===== src/rtl/spi_pkg.sv =====
// spi_pkg: shared state encoding and byte width for the SPI master
package spi_pkg;
  localparam int BYTE_W = 8;
  typedef enum logic [2:0] {IDLE, SHIFT, WAIT, HOLD, GAP} spi_state_t;
endpackage


===== src/rtl/spi_master_if.sv =====
// spi_master_if: byte stream handshake plus SPI pins of the SPI master
interface spi_master_if;
  import spi_pkg::*;
  logic              byte_vld_in;
  logic [BYTE_W-1:0] byte_data_in;
  logic              byte_last_in;
  logic              byte_rdy_out;
  logic              busy_out;
  logic              frame_done_out;
  logic              spi_sclk_out;
  logic              spi_mosi_out;
  logic              spi_cs_n_out;
  modport master (
    output byte_vld_in, byte_data_in, byte_last_in,
    input  byte_rdy_out, busy_out, frame_done_out, spi_sclk_out, spi_mosi_out, spi_cs_n_out
  );
  modport slave (
    input  byte_vld_in, byte_data_in, byte_last_in,
    output byte_rdy_out, busy_out, frame_done_out, spi_sclk_out, spi_mosi_out, spi_cs_n_out
  );
endinterface


===== src/rtl/spi_master.sv =====
// spi_master: mode-0 MSB-first SPI transmitter framing a valid/ready byte stream with CS_n
module spi_master
  import spi_pkg::*;
#(
  parameter int CLK_DIV = 4
) (
  input logic        clk_in,
  input logic        spi_rst_n,
  spi_master_if.slave bus
);
  localparam int HW = $clog2(CLK_DIV);
  localparam logic [HW-1:0] HMAX = HW'(CLK_DIV - 1);
  if (CLK_DIV < 2) begin : g_div_chk
    $error("spi_master: CLK_DIV must be at least 2");
  end
  spi_state_t        state_q, state_d;
  logic [HW-1:0]     half_q, half_d;
  logic [3:0]        phase_q, phase_d;
  logic [BYTE_W-1:0] shift_q, shift_d;
  logic              last_q, last_d;
  logic              sclk_q, sclk_d;
  logic              cs_n_q, cs_n_d;
  logic              done_q, done_d;
  logic              rdy, hs, half_end, last_phase;
  assign rdy        = (state_q == IDLE) || (state_q == WAIT);
  assign hs         = rdy && bus.byte_vld_in;
  assign half_end   = half_q == HMAX;
  assign last_phase = phase_q == 4'd15;
  always_ff @(posedge clk_in or negedge spi_rst_n) begin
    if (!spi_rst_n) begin
      state_q <= IDLE;
      half_q  <= '0;
      phase_q <= '0;
      shift_q <= '0;
      last_q  <= 1'b0;
      sclk_q  <= 1'b0;
      cs_n_q  <= 1'b1;
      done_q  <= 1'b0;
    end else begin
      state_q <= state_d;
      half_q  <= half_d;
      phase_q <= phase_d;
      shift_q <= shift_d;
      last_q  <= last_d;
      sclk_q  <= sclk_d;
      cs_n_q  <= cs_n_d;
      done_q  <= done_d;
    end
  end
  // MOSI is the shift register MSB: the final bit is not shifted out so WAIT holds it, GAP clears it
  always_comb begin
    state_d = state_q;
    half_d  = (state_q inside {SHIFT, HOLD, GAP}) && !half_end ? half_q + 1'b1 : '0;
    phase_d = phase_q;
    shift_d = shift_q;
    last_d  = last_q;
    sclk_d  = sclk_q;
    cs_n_d  = cs_n_q;
    done_d  = 1'b0;
    if (hs) begin
      state_d = SHIFT;
      shift_d = bus.byte_data_in;
      last_d  = bus.byte_last_in;
      cs_n_d  = 1'b0;
    end else if (half_end) begin
      case (state_q)
        SHIFT: begin
          phase_d = phase_q + 4'd1;
          sclk_d  = !last_phase && !sclk_q;
          shift_d = (phase_q[0] && !last_phase) ? {shift_q[BYTE_W-2:0], 1'b0} : shift_q;
          state_d = !last_phase ? SHIFT : last_q ? HOLD : WAIT;
        end
        HOLD: begin
          state_d = GAP;
          cs_n_d  = 1'b1;
          shift_d = '0;
        end
        GAP: begin
          state_d = IDLE;
          done_d  = 1'b1;
        end
        default: ;
      endcase
    end
  end
  assign bus.byte_rdy_out   = rdy;
  assign bus.busy_out       = state_q != IDLE;
  assign bus.frame_done_out = done_q;
  assign bus.spi_sclk_out   = sclk_q;
  assign bus.spi_mosi_out   = shift_q[BYTE_W-1];
  assign bus.spi_cs_n_out   = cs_n_q;
endmodule

===== src/flat_wrapper.sv =====
// flat-port wrapper written by rule: the top's interface ports become plain ports
module spi_master_flat import spi_pkg::*;
#(
  parameter int CLK_DIV = 4
)
  (clk_in, spi_rst_n, bus_byte_vld_in, bus_byte_data_in, bus_byte_last_in, bus_byte_rdy_out, bus_busy_out, bus_frame_done_out, bus_spi_sclk_out, bus_spi_mosi_out, bus_spi_cs_n_out);
  spi_master_if bus_i ();
  input logic clk_in;
  input logic spi_rst_n;
  input wire logic [$bits(bus_i.byte_vld_in)-1:0] bus_byte_vld_in;
  input wire logic [$bits(bus_i.byte_data_in)-1:0] bus_byte_data_in;
  input wire logic [$bits(bus_i.byte_last_in)-1:0] bus_byte_last_in;
  output wire logic [$bits(bus_i.byte_rdy_out)-1:0] bus_byte_rdy_out;
  output wire logic [$bits(bus_i.busy_out)-1:0] bus_busy_out;
  output wire logic [$bits(bus_i.frame_done_out)-1:0] bus_frame_done_out;
  output wire logic [$bits(bus_i.spi_sclk_out)-1:0] bus_spi_sclk_out;
  output wire logic [$bits(bus_i.spi_mosi_out)-1:0] bus_spi_mosi_out;
  output wire logic [$bits(bus_i.spi_cs_n_out)-1:0] bus_spi_cs_n_out;
  assign bus_i.byte_vld_in = bus_byte_vld_in;
  assign bus_i.byte_data_in = bus_byte_data_in;
  assign bus_i.byte_last_in = bus_byte_last_in;
  assign bus_byte_rdy_out = bus_i.byte_rdy_out;
  assign bus_busy_out = bus_i.busy_out;
  assign bus_frame_done_out = bus_i.frame_done_out;
  assign bus_spi_sclk_out = bus_i.spi_sclk_out;
  assign bus_spi_mosi_out = bus_i.spi_mosi_out;
  assign bus_spi_cs_n_out = bus_i.spi_cs_n_out;
  spi_master #(.CLK_DIV(CLK_DIV)) u_core (.clk_in(clk_in), .spi_rst_n(spi_rst_n), .bus(bus_i));
endmodule

===== config.mk =====
export PLATFORM = ihp-sg13g2
export DESIGN_NAME = spi_master_flat
export DESIGN_NICKNAME = d
export VERILOG_FILES = /design/src/rtl/spi_pkg.sv /design/src/rtl/spi_master_if.sv /design/src/rtl/spi_master.sv /design/src/flat_wrapper.sv
export SDC_FILE = /design/constraint.sdc
export NUM_CORES = 1
export LEC_CHECK = 0
export BUFFER_PORTS_ARGS = -buffer_cell sg13g2_buf_2
export CAP_MARGIN = 25
export CORE_AREA = 24 24 87 90
export DETAILED_ROUTE_END_ITERATION = 8
export DIE_AREA = 0 0 111 114
export GPL_TIMING_DRIVEN = 0
export PLACE_DENSITY_LB_ADDON = 0.12
export REMOVE_ABC_BUFFERS = 1
export SETUP_SLACK_MARGIN = 0.05
export SLEW_MARGIN = 5
export SYNTH_ARGS = -nofsm -noshare
export SYNTH_HDL_FRONTEND = slang
export SYNTH_SLANG_ARGS = --single-unit

===== constraint.sdc =====
create_clock -name clk_in -period 1.3 [get_ports clk_in]
set_clock_uncertainty 0.15 [all_clocks]
set_input_delay 0.195 -clock clk_in [delete_from_list [all_inputs] [get_ports clk_in]]
set_output_delay 0.195 -clock clk_in [all_outputs]
set_load 0.03 [all_outputs]

Word-level counts from Yosys, hierarchy flattened

Index checks and enable logic that the tools add are counted.
Widths: inputs -> output; s select.

Register bits: 21
Output and inout bits: 6
Word-level logic and storage cells: 53

$add $sub $neg: 2
Equal/unequal tests: 7
Multiplexer cells: 16
Bitwise operators: 1
Reduce and logical (&&, ||, !) cells: 19

Operator list:

| operator            | count |
|---|---|
| $mux 8              | 3 |
| $pmux 8 s2          | 1 |
| $mux 3              | 3 |
| $pmux 3 s3          | 1 |
| $reduce_bool 3->1   | 3 |
| $mux 1              | 7 |
| $eq 3x2->1 const B  | 2 |
| $reduce_and 3->1    | 2 |
| $add 4x1->4 const B | 1 |
| $eq 4x4->1 const B  | 1 |
| $logic_and 1x1->1   | 4 |
| $reduce_and 2->1    | 2 |
| $reduce_bool 2->1   | 2 |
| $reduce_bool 4->1   | 1 |
| $eq 3x1->1 const B  | 1 |
| $eq 3x3->1 const B  | 1 |
| $logic_not 1->1     | 3 |
| $logic_not 3->1     | 1 |
| $ne 3x2->1 const B  | 1 |
| $add 2x1->2 const B | 1 |
| $eq 2x2->1 const B  | 1 |
| $mux 2              | 1 |
| $logic_or 1x1->1    | 1 |
| $not 1->1           | 1 |

Depth between registers and ports, before layout

Gate-level depths: netlist of run 1.

Word-level depth: 7
Gate-level depth with buffers: 5

Worst setup path before layout of run 1

OpenSTA, ideal clock, no wires.

Path kind: register to output
From: reg u_core.state_q[0]
To: out bus_busy_out
Arrival time: 0.899 ns
Data required time: 0.955 ns
Slack: 0.056 ns
Cell stages (with the launch flop): 5
Buffers on the path: 2
Path through: dfrbpq_1 > buf_8 > buf_1 > nor2_1 > nand2_1

Word-level cells in the longest chain between the ends: 1

RTL lines:

| item                   | RTL line           | source |
|---|---|---|
| from (decl)            | spi_master.sv:16   | `spi_state_t state_q, state_d;` |
| from (signal assigned) | spi_master.sv:40   | `state_q <= state_d;` |
| $reduce_bool 3->1      | spi_master.sv:87   | `assign bus.busy_out = state_q != IDLE;` |
| to (decl)              | flat_wrapper.sv:14 | `output wire logic [$bits(bus_i.busy_out)-1:0] bus_busy_out;` |

Every way passes these cells.

Worst setup path after layout of run 1

From: reg u_core.state_q[2]
To: reg u_core.shift_q[6]

Word-level cells in the longest chain between the ends: 5
Elaborated cells on any way between the ends: 13
Those cells by class: 4 x eq/ne; 3 x mux; 6 x reduce/logical

RTL lines:

| item                                                      | RTL line         | source |
|---|---|---|
| $eq 3x2->1 / $logic_not 3->1 (equally long branches)      | spi_master.sv:25 | `assign rdy = (state_q == IDLE) \|\| (state_q == WAIT);` |
| $logic_or 1x1->1                                          | spi_master.sv:25 |  |
| $logic_and 1x1->1                                         | spi_master.sv:26 | `assign hs = rdy && bus.byte_vld_in;` |
| $ne 3x2->1 (no source line), or another cell as far along | --               |  |
| $reduce_and 3->1 (no source line)                         | --               |  |
| to (signal assigned)                                      | spi_master.sv:43 | `shift_q <= shift_d;` |
| to (decl)                                                 | spi_master.sv:19 | `logic [BYTE_W-1:0] shift_q, shift_d;` |

Parallel ways exist; a longest one is shown, timed or not. The select of a mux whose other input is x is not followed.
A chain may end at the register's enable or synchronous reset.

==> results of run 1 <==
area by class of cell:
| cell class | instances | area share, % |
|---|---|---|
| sequential | 21 | 44.4 |
| timing repair buffer | 34 | 14.8 |
| clock buffer | 5 | 1.95 |
| clock inverter | 3 | 0.703 |
| inverter | 6 | 1.41 |
| multi-input combinational | 77 | 36.7 |
flip-flops by register name, summed over array words and instances, names as in the netlist:
name                       flops
u_core.shift_q                 8
u_core.phase_q                 4
u_core.state_q                 3
u_core.half_q                  2
u_core.bus.frame_done_out      1
u_core.bus.spi_cs_n_out        1
u_core.bus.spi_sclk_out        1
u_core.last_q                  1
layout by cell type, fill, tap and decap left out:
cell	count
sg13g2_buf_2	24
sg13g2_o21ai_1	20
sg13g2_dfrbpq_1	20
sg13g2_inv_1	9
sg13g2_mux2_1	9
sg13g2_buf_1	8
sg13g2_a22oi_1	7
sg13g2_nand2_1	5
sg13g2_a21oi_1	5
sg13g2_nor2_1	4
sg13g2_buf_4	4
sg13g2_nand3b_1	3
sg13g2_nand3_1	3
sg13g2_xnor2_1	3
sg13g2_nand2b_1	2
sg13g2_xor2_1	2
sg13g2_and2_1	2
sg13g2_nor2b_2	2
sg13g2_nor3_1	2
sg13g2_dlygate4sd3_1	2
sg13g2_nor2b_1	1
sg13g2_and4_1	1
sg13g2_nor2_2	1
sg13g2_mux2_2	1
sg13g2_nand2_2	1
sg13g2_a221oi_1	1
sg13g2_nand4_1	1
sg13g2_a21o_1	1
sg13g2_buf_8	1
sg13g2_dfrbpq_2	1
routing by layer:
layer   vias up  global-route usage (%)  part of all wire (%)
Metal5        -                       0                     0
Metal4        0                   0.386                   4.1
Metal3       24                    6.88                    41
Metal2      427                    11.0                    55
Metal1      478                       -                     -
where the power goes:
group          internal, W  switching [W]  total [W]
sequential         0.00119       0.000133    0.00133
combinational     0.000345       0.000309   0.000654
clock            0.0000840       0.000150   0.000234
total              0.00162       0.000593    0.00222
how the worst min path moves through the flow:
stage | from | end | slack, ps | depth (start not counted)
after floorplan | u_core.phase_q[3] | u_core.phase_q[3] | 120 | 1
after global placement | u_core.phase_q[3] | u_core.phase_q[3] | 130 | 1
after detailed placement | u_core.phase_q[3] | u_core.phase_q[3] | 150 | 1
after CTS | bus_byte_last_in | u_core.last_q | 30 | 2
after global routing | spi_rst_n | u_core.state_q[1] | 80 | 2
final | spi_rst_n | u_core.state_q[1] | 100 | 2
per-stage QoR:
stage          instance area [µm²]  setup TNS, ps  instances  hold slack (ps)
2_1_floorplan                 1910           -739        104              119
6_report                      2320              0        146             97.5
3_3_place_gp                  2060          -2870        121              132
5_1_grt                       2320              0        146             81.7
4_1_cts                       2270              0        143             26.1
3_5_place_dp                  2130          -3340        131              149
kinds of logic after synthesis:
kind of cell	synth area share [%]
flip-flops	51.7
multiplexers	9.21
buffers and inverters	5.83
XOR/XNOR	3.65
AO/OA/AOI/OAI	16.6
AND/OR/NAND/NOR	13.0
critical path, stage by stage (launching register included):
cell and delay (ps):
sg13g2_dfrbpq_2 200, sg13g2_buf_4 90, sg13g2_inv_1 60, sg13g2_o21ai_1 80
sg13g2_a221oi_1 170, sg13g2_buf_8 150, sg13g2_mux2_1 160
timing repair:
item | CTS | global route
pin swaps | 0 | 2
setup endpoints to repair | 17 | 14
endpoints found under the hold margin | 1 | 1
hold buffers | 1 | 1
setup buffers | 4 | 2
resized for setup | 4 | 7
==> results.sh, run 1 <==
export IMPL_run_status="finished clean"
export IMPL_number_of_max_fanout_violations_in_the_final_report=0
export IMPL_cts_root_buffer="sg13g2_buf_2"
export IMPL_overflow=0
export IMPL_tritoncts_buffer_count=5
export IMPL_multi_input_comb_area_um2=853
export IMPL_endpoint="u_core.shift_q[6]"
export IMPL_grtUsageTotal_pct=4.42
export IMPL_path_clk_slew_ps=70
export IMPL_core_um2=3800
export IMPL_synth_ff_type="sg13g2_dfrbpq_1"
export IMPL_area_of_the_mapped_netlist_um2=1990
export IMPL_avgSynthCellArea_um2=18.1
export IMPL_first_pass_grt_wire_length_um=5990
export IMPL_dp_final_hpwl_um=2730
export IMPL_wirelength_metal2_um=2060
export IMPL_timing_critical_path_to_type="register"
export IMPL_worst_r2r_endpoint="u_core.shift_q[6]"
export IMPL_cts_sinks=21
export IMPL_layout_drive_gt1_share_pct=24.0
export IMPL_globalplace_congestion=0.482
export IMPL_ff_latch_area_um2=1030
export IMPL_critPathMaxFanout=8
export IMPL_number_of_storage_elements_in_the_synthesis_netlist=21
export IMPL_antennaDiodeCount=0
export IMPL_dieArea_um2=12700
export IMPL_rows=16
export IMPL_detail_route_antenna_nets=0
export IMPL_cts_tree="built"
export IMPL_tapCellCount=0
export IMPL_dr_total_vias=929
export IMPL_largest_net_degree_at_the_start_of_global_routing=9
export IMPL_vias_in_the_first_global_route=949
export IMPL_die_width_um=111
export IMPL_cells_after_synthesis=110
export IMPL_dr_wl_metal3_um=1540
export IMPL_ys_types=26
export IMPL_timing_critical_path_from_type="register"
export IMPL_drt_wirelength_per_cell_um=25.7
export IMPL_rsz0062_at_grt="no"
export IMPL_detail_route_iter0_violations=66
export IMPL_regToRegStartpoint="u_core.state_q[2]"
export IMPL_vias_per_cell=6.36
export IMPL_port_buffers=17
export IMPL_finalSetupViolCount=0
export IMPL_detail_route_drc_violations=0
export IMPL_synthTopCellsByCount="sg13g2_dfrbpq_1 (21), sg13g2_o21ai_1 (20), sg13g2_mux2_1 (9)"
export IMPL_timing_reg2reg_worst_path_depth=6
export IMPL_clock_latency_ps=210
export IMPL_min_path_type="primary input to async pin"
export IMPL_wirelength_um=3750
export IMPL_period_needed_ps=1180
export IMPL_cts_buffer_depth=2
export IMPL_total_power_w=0.00222
export IMPL_synth_most_common_cell="sg13g2_dfrbpq_1"
export IMPL_grt_antenna_before_repair=0
export IMPL_power_density_nw_per_um2=954
export IMPL_setup_reg_to_reg_worst_slack_ps=120
export IMPL_ioPinCount=18
export IMPL_layout_core_utilization_pct=61.1
export IMPL_startpoint="u_core.state_q[2]"
export IMPL_post_synth_top_area_fraction_pct=51.7
export IMPL_yosys_warnings=1
export IMPL_power_leakage_nw=103
export IMPL_final_hold_violation_count=0
export IMPL_critPathArrivalTime_ps=1120
export IMPL_final_max_tran_viols=0
export IMPL_dr_pass1_iterations=4
export IMPL_cts_htree_levels=2
export IMPL_leading_post_synthesis_cells_by_cell_area="sg13g2_dfrbpq_1 (52%), sg13g2_o21ai_1 (9.1%), sg13g2_mux2_1 (8.2%)"
export IMPL_layout_nets=157
export IMPL_floorplan_initialDensity_pct=52.3
export IMPL_post_synthesis_cell_type_with_the_largest_combined_area="sg13g2_dfrbpq_1"
export IMPL_area_growth_synth_to_final_pct=16.7
export IMPL_die_h_um=114
export IMPL_irDropWorstVdd_mv=7.26
export IMPL_criticalPathCategory="register to register"
export IMPL_fillerInstances=215
export IMPL_fmax_ghz=0.847
export IMPL_setup_ws_ps=119
export IMPL_data_required_time_of_the_critical_path_ps=1240
export IMPL_metal4_wirelength_um=155
export IMPL_tightest_slew_ps=243
export IMPL_drv_max_cap_violation_count=0
export IMPL_placement_setup_worst_slack_ps=-389
export IMPL_ys_seq_area_share_pct=51.7
export IMPL_timing_final_crit_share_pct=90.8
export IMPL_relSlewSlack_pct=90.3
(Power assumes the default switching activity.)
==> inputs of run 2 (changes only) <==
Settings changed: CORE_AREA 24 24 87 90 to not set, CORE_MARGIN set to 24, CORE_UTILIZATION set to 50, DIE_AREA 0 0 111 114 to not set.
Clock period 1.3 ns to 1 ns, I/O delays scaled along.
==> results.sh, run 2 (synthesized netlist as in run 1, its figures left out) <==
export IMPL_run_status="complete, but fails checks"
export IMPL_failed_checks="setup timing"
export IMPL_metal4_wirelength_um=86
export IMPL_overflow=0
export IMPL_timing_final_crit_share_pct=121
export IMPL_dr_pass1_iterations=4
export IMPL_layout_drive_gt1_share_pct=27.8
export IMPL_core_um2=3800
export IMPL_die_width_um=111
export IMPL_dr_total_vias=994
export IMPL_regToRegStartpoint="u_core.state_q[0]"
export IMPL_maxUsedRoutingLayer="Metal4"
export IMPL_die_h_um=111
export IMPL_path_clk_slew_ps=70
export IMPL_placement_setup_worst_slack_ps=-808
export IMPL_wirelength_um=3910
export IMPL_setup_ws_ps=-210
export IMPL_tightest_slew_ps=246
export IMPL_grt_antenna_before_repair=0
export IMPL_detail_route_drc_violations=0
export IMPL_number_of_max_fanout_violations_in_the_final_report=0
export IMPL_tapCellCount=0
export IMPL_irDropWorstVdd_mv=7.73
export IMPL_cts_sinks=21
export IMPL_largest_reg_flops=8
export IMPL_layout_common_cells="sg13g2_buf_1 (28), sg13g2_buf_2 (22), sg13g2_o21ai_1 (20)"
export IMPL_min_path_type="primary input to async pin"
export IMPL_rows=16
export IMPL_dp_final_hpwl_um=2580
export IMPL_registers_top_by_ff_count="u_core.shift_q"
export IMPL_dr_wl_metal3_um=1510
export IMPL_layout_nets=180
export IMPL_timing_critical_path_from_type="register"
export IMPL_net_switching_power_w=0.000794
export IMPL_critPathMaxFanout=8
export IMPL_pwr_share_seq_pct=57.4
export IMPL_top_regs="u_core.shift_q: 8 flops, u_core.phase_q: 4 flops, u_core.state_q: 3 flops"
export IMPL_data_required_time_of_the_critical_path_ps=940
export IMPL_cts_htree_levels=2
export IMPL_netSwitchingFraction_pct=26.4
export IMPL_power_combinational_fraction_pct=32.8
export IMPL_vias_per_cell=5.88
export IMPL_critPathArrivalTime_ps=1150
export IMPL_largest_net_degree_at_the_start_of_global_routing=9
export IMPL_relSlewSlack_pct=90.2
export IMPL_final_hold_violation_count=0
export IMPL_dieArea_um2=12300
export IMPL_clock_latency_ps=200
export IMPL_startpoint="u_core.state_q[0]"
export IMPL_port_buffers=17
export IMPL_wirelength_metal2_um=2310
export IMPL_timing_hold_ws_ps=60.3
export IMPL_ioPinCount=18
export IMPL_floorplan_initialDensity_pct=52.3
export IMPL_first_pass_grt_wire_length_um=6260
export IMPL_drt_wirelength_per_cell_um=23.2
export IMPL_detail_route_antenna_nets=0
export IMPL_vias_in_the_first_global_route=1013
export IMPL_dpl_cell_area_um2=2130
export IMPL_final_common_cell="sg13g2_buf_1"
export IMPL_power_density_nw_per_um2=1140
export IMPL_fraction_of_power_consumed_by_the_clock_network_pct=9.8
export IMPL_finalSetupTns_ps=-3080
export IMPL_globalplace_congestion=0.481
export IMPL_power_leakage_nw=91.7
export IMPL_post_route_cell_area_um2=2630
export IMPL_detail_route_iter0_violations=69
export IMPL_criticalPathCategory="register to register"
export IMPL_period_needed_ps=1210
export IMPL_tritoncts_buffer_count=5
export IMPL_fmax_ghz=0.826
export IMPL_antennaDiodeCount=0
export IMPL_drv_max_cap_violation_count=0
export IMPL_area_growth_synth_to_final_pct=32.2
export IMPL_final_max_tran_viols=0
export IMPL_rsz0062_at_grt="yes"
export IMPL_cts_tree="built"
export IMPL_finalSetupViolCount=21
export IMPL_cellInternalPower_w=0.00221
export IMPL_grtUsageTotal_pct=4.60
export IMPL_cts_root_buffer="sg13g2_buf_2"
export IMPL_timing_critical_path_to_type="register"
export IMPL_cts_buffer_depth=2
[run 2: repair_timing]
item	4_1_cts	5_1_grt
setup endpoints to repair	23	23
resized for setup	28	6
pin swaps	9	5
hold buffers	2	0
endpoints found under the hold margin	2	0
setup buffers	25	5
[run 2: metal layers]
layer | up-vias | GRT usage, %
Metal3 | 21 | 6.52
Metal4 | 0 | 0
Metal1 | 522 | -
Metal2 | 451 | 12.6
Metal5 | - | 0
[run 2: power by group through the flow]
stage                     logic [W]  clock network, W  registers [W]
after floorplan            0.000521                 0        0.00175
after CTS                  0.000937          0.000302        0.00172
after global placement     0.000690                 0        0.00175
final                      0.000985          0.000295        0.00173
after global routing        0.00108          0.000341        0.00175
after detailed placement   0.000750                 0        0.00173
[run 2: path summary, 6_finish.rpt]
kind | end | slack, ps | cells past startpoint
max in group asynchronous | u_core.shift_q[4] | 330 | 3
setup reg to reg | u_core.shift_q[3] | -210 | 6
setup / recovery | u_core.shift_q[3] | -210 | 6
min in group clk_in | u_core.state_q[1] | 110 | 3
hold reg to reg | u_core.phase_q[3] | 140 | 1
hold / removal | u_core.state_q[2] | 60 | 2
[run 2: worst max-delay path: stages, from the launching register on]
cell,delay [ps]
sg13g2_dfrbpq_2,210
sg13g2_buf_8,80
sg13g2_buf_16,70
sg13g2_nor2b_2,80
sg13g2_a221oi_1,160
sg13g2_buf_4,180
sg13g2_mux2_1,170
[run 2: cell type report]
| cell class | count | area, µm² |
|---|---|---|
| fill | 188 | 1170 |
| inverter | 6 | 34.5 |
| clock buffer | 5 | 45.4 |
| timing repair buffer | 57 | 621 |
| sequential | 21 | 1030 |
| multi-input combinational | 77 | 882 |
| clock inverter | 3 | 16.3 |
[run 2: per-stage QoR]
step	total power, W	utilization, %	instances
2_1_floorplan	0.00227	-	104
5_1_grt	0.00318	69.2	169
4_1_cts	0.00296	67.5	164
6_report	0.00300	69.2	169
3_5_place_dp	0.00248	56.1	131
3_3_place_gp	0.00244	54.2	121
==> inputs of run 3 (changes only) <==
Settings changed: ABC_CLOCK_PERIOD_IN_PS set to 1000, PLACE_DENSITY_LB_ADDON 0.12 to 0.08.
==> results.sh, run 3 (synthesized netlist as in run 1, its figures left out) <==
export IMPL_run_status="complete, but fails checks"
export IMPL_failed_checks="setup timing"
export IMPL_cp_cell_sequence="buf_8 -> buf_16 -> buf_2 -> buf_2 -> buf_1 -> nand3b_1 -> o21ai_1 -> a21oi_1 -> mux2_1"
export IMPL_timing_critical_path_to_type="register"
export IMPL_globalplace_congestion=0.499
export IMPL_finalSetupViolCount=20
export IMPL_die_width_um=111
export IMPL_final_hold_violation_count=0
export IMPL_area_growth_synth_to_final_pct=30.3
export IMPL_layout_common_cells="sg13g2_buf_2 (24), sg13g2_buf_1 (24), sg13g2_o21ai_1 (20)"
export IMPL_period_needed_ps=1220
export IMPL_timing_reg2reg_worst_path_depth=9
export IMPL_grt_antenna_before_repair=0
export IMPL_cts_root_buffer="sg13g2_buf_2"
export IMPL_clock_latency_ps=200
export IMPL_drt_wirelength_per_cell_um=25.2
export IMPL_port_buffers=17
export IMPL_largest_reg_flops=8
export IMPL_largest_net_degree_at_the_start_of_global_routing=9
export IMPL_critical_path_top_delay_family="buffers and inverters"
export IMPL_antennaDiodeCount=0
export IMPL_finalSetupTns_ps=-2970
export IMPL_cts_htree_levels=2
export IMPL_setup_reg_to_reg_worst_slack_ps=-220
export IMPL_data_required_time_of_the_critical_path_ps=940
export IMPL_crit_path_top_delay_cell="sg13g2_dfrbpq_2"
export IMPL_critPathMaxFanout=5
export IMPL_layout_drive_gt1_share_pct=28.9
export IMPL_grtUsageTotal_pct=4.69
export IMPL_regToRegStartpoint="u_core.state_q[0]"
export IMPL_worst_r2r_endpoint="u_core.state_q[0]"
export IMPL_overflow=0
export IMPL_final_max_tran_viols=0
export IMPL_path_clk_slew_ps=60
export IMPL_worst_path_largest_cell_delay_ps=210
export IMPL_core_um2=3800
export IMPL_irDropWorstVdd_mv=8.46
export IMPL_wirelength_um=4180
export IMPL_layout_nets=177
export IMPL_relSlewSlack_pct=90.6
export IMPL_dieArea_um2=12300
export IMPL_power_leakage_nw=92.4
export IMPL_min_path_type="primary input to async pin"
export IMPL_vias_in_the_first_global_route=1035
export IMPL_cts_buffer_depth=2
export IMPL_detail_route_drc_violations=0
export IMPL_timing_critical_path_from_type="register"
export IMPL_cts_tree="built"
export IMPL_criticalPathCategory="register to register"
export IMPL_timing_critical_path_depth=9
export IMPL_tapCellCount=0
export IMPL_first_pass_grt_wire_length_um=6300
export IMPL_power_density_nw_per_um2=1150
export IMPL_critPathArrivalTime_ps=1150
export IMPL_dr_pass1_iterations=4
export IMPL_critPathBufInv=5
export IMPL_dr_total_vias=1033
export IMPL_timing_hold_ws_ps=78.7
export IMPL_rsz0062_at_grt="yes"
export IMPL_registers_top_by_ff_count="u_core.shift_q"
export IMPL_layout_core_utilization_pct=68.2
export IMPL_die_h_um=111
export IMPL_setup_ws_ps=-218
export IMPL_fmax_ghz=0.821
export IMPL_timing_critical_path_mode_cell="sg13g2_buf_2"
export IMPL_tightest_slew_ps=236
export IMPL_vias_per_cell=6.22
export IMPL_dp_final_hpwl_um=2660
export IMPL_ioPinCount=18
export IMPL_floorplan_initialDensity_pct=52.3
export IMPL_cts_sinks=21
export IMPL_rows=16
export IMPL_timing_final_crit_share_pct=122
export IMPL_detail_route_antenna_nets=0
export IMPL_detail_route_iter0_violations=96
export IMPL_top_regs="u_core.shift_q: 8 flops, u_core.phase_q: 4 flops, u_core.state_q: 3 flops"
export IMPL_tritoncts_buffer_count=5
export IMPL_number_of_max_fanout_violations_in_the_final_report=0
export IMPL_drv_max_cap_violation_count=0
-- run 3: cell count changes in the layout (fill, tap and decap cells not counted), sizes merged --
cell,before,now
buf,60,57
-- run 3: metrics by stage --
step	instances	power (W)	worst slack (ps)	area [µm²]
6_report	166	0.00298	-218	2590
5_1_grt	166	0.00314	-262	2590
4_1_cts	164	0.00295	-180	2570
3_5_place_dp	131	0.00249	-821	2130
3_3_place_gp	121	0.00245	-675	2060
2_1_floorplan	104	0.00227	-406	1910
-- run 3: worst max-delay path by stage --
stage | slack (ps) | start | to
after CTS | -180 | u_core.state_q[0] | u_core.shift_q[7]
final | -220 | u_core.state_q[0] | u_core.state_q[0]
after global placement | -680 | u_core.state_q[0] | u_core.shift_q[2]
after floorplan | -410 | u_core.state_q[0] | u_core.shift_q[1]
after global routing | -260 | u_core.state_q[0] | u_core.state_q[0]
after detailed placement | -820 | u_core.state_q[0] | u_core.shift_q[7]
-- run 3: power breakdown --
part	switching (W)	internal (W)
combinational	0.000442	0.000513
clock	0.000181	0.000109
sequential	0.000177	0.00155
-- run 3: repair_timing --
action                                  CTS  global route
pin swaps                                10             8
endpoints found under the setup margin   23            23
hold endpoints to repair                  2             0
resized for setup                        32             3
setup buffers                            25             3
hold buffers                              2             0
-- run 3: metal layers --
layer / wire, µm / track usage (%) / vias up / share of wire (%)
Metal5: 0 / 0 / - / 0
Metal4: 132 / 0 / 0 / 3.2
Metal3: 1770 / 7.16 / 28 / 42
Metal2: 2280 / 12.2 / 486 / 54
Metal1: - / - / 519 / -
-- run 3: area by class of cell --
type	count	area [µm²]
multi-input combinational	77	884
timing repair buffer	54	577
fill	190	1210
clock inverter	3	16.3
inverter	6	38.1
sequential	21	1030
clock buffer	5	45.4
-- run 3: worst register-to-register path: stages, from the launching register on --
cell and delay (ps):
sg13g2_dfrbpq_2 210, sg13g2_buf_8 80, sg13g2_buf_16 70, sg13g2_buf_2 70
sg13g2_buf_2 90, sg13g2_buf_1 70, sg13g2_nand3b_1 100, sg13g2_o21ai_1 70
sg13g2_a21oi_1 70, sg13g2_mux2_1 140
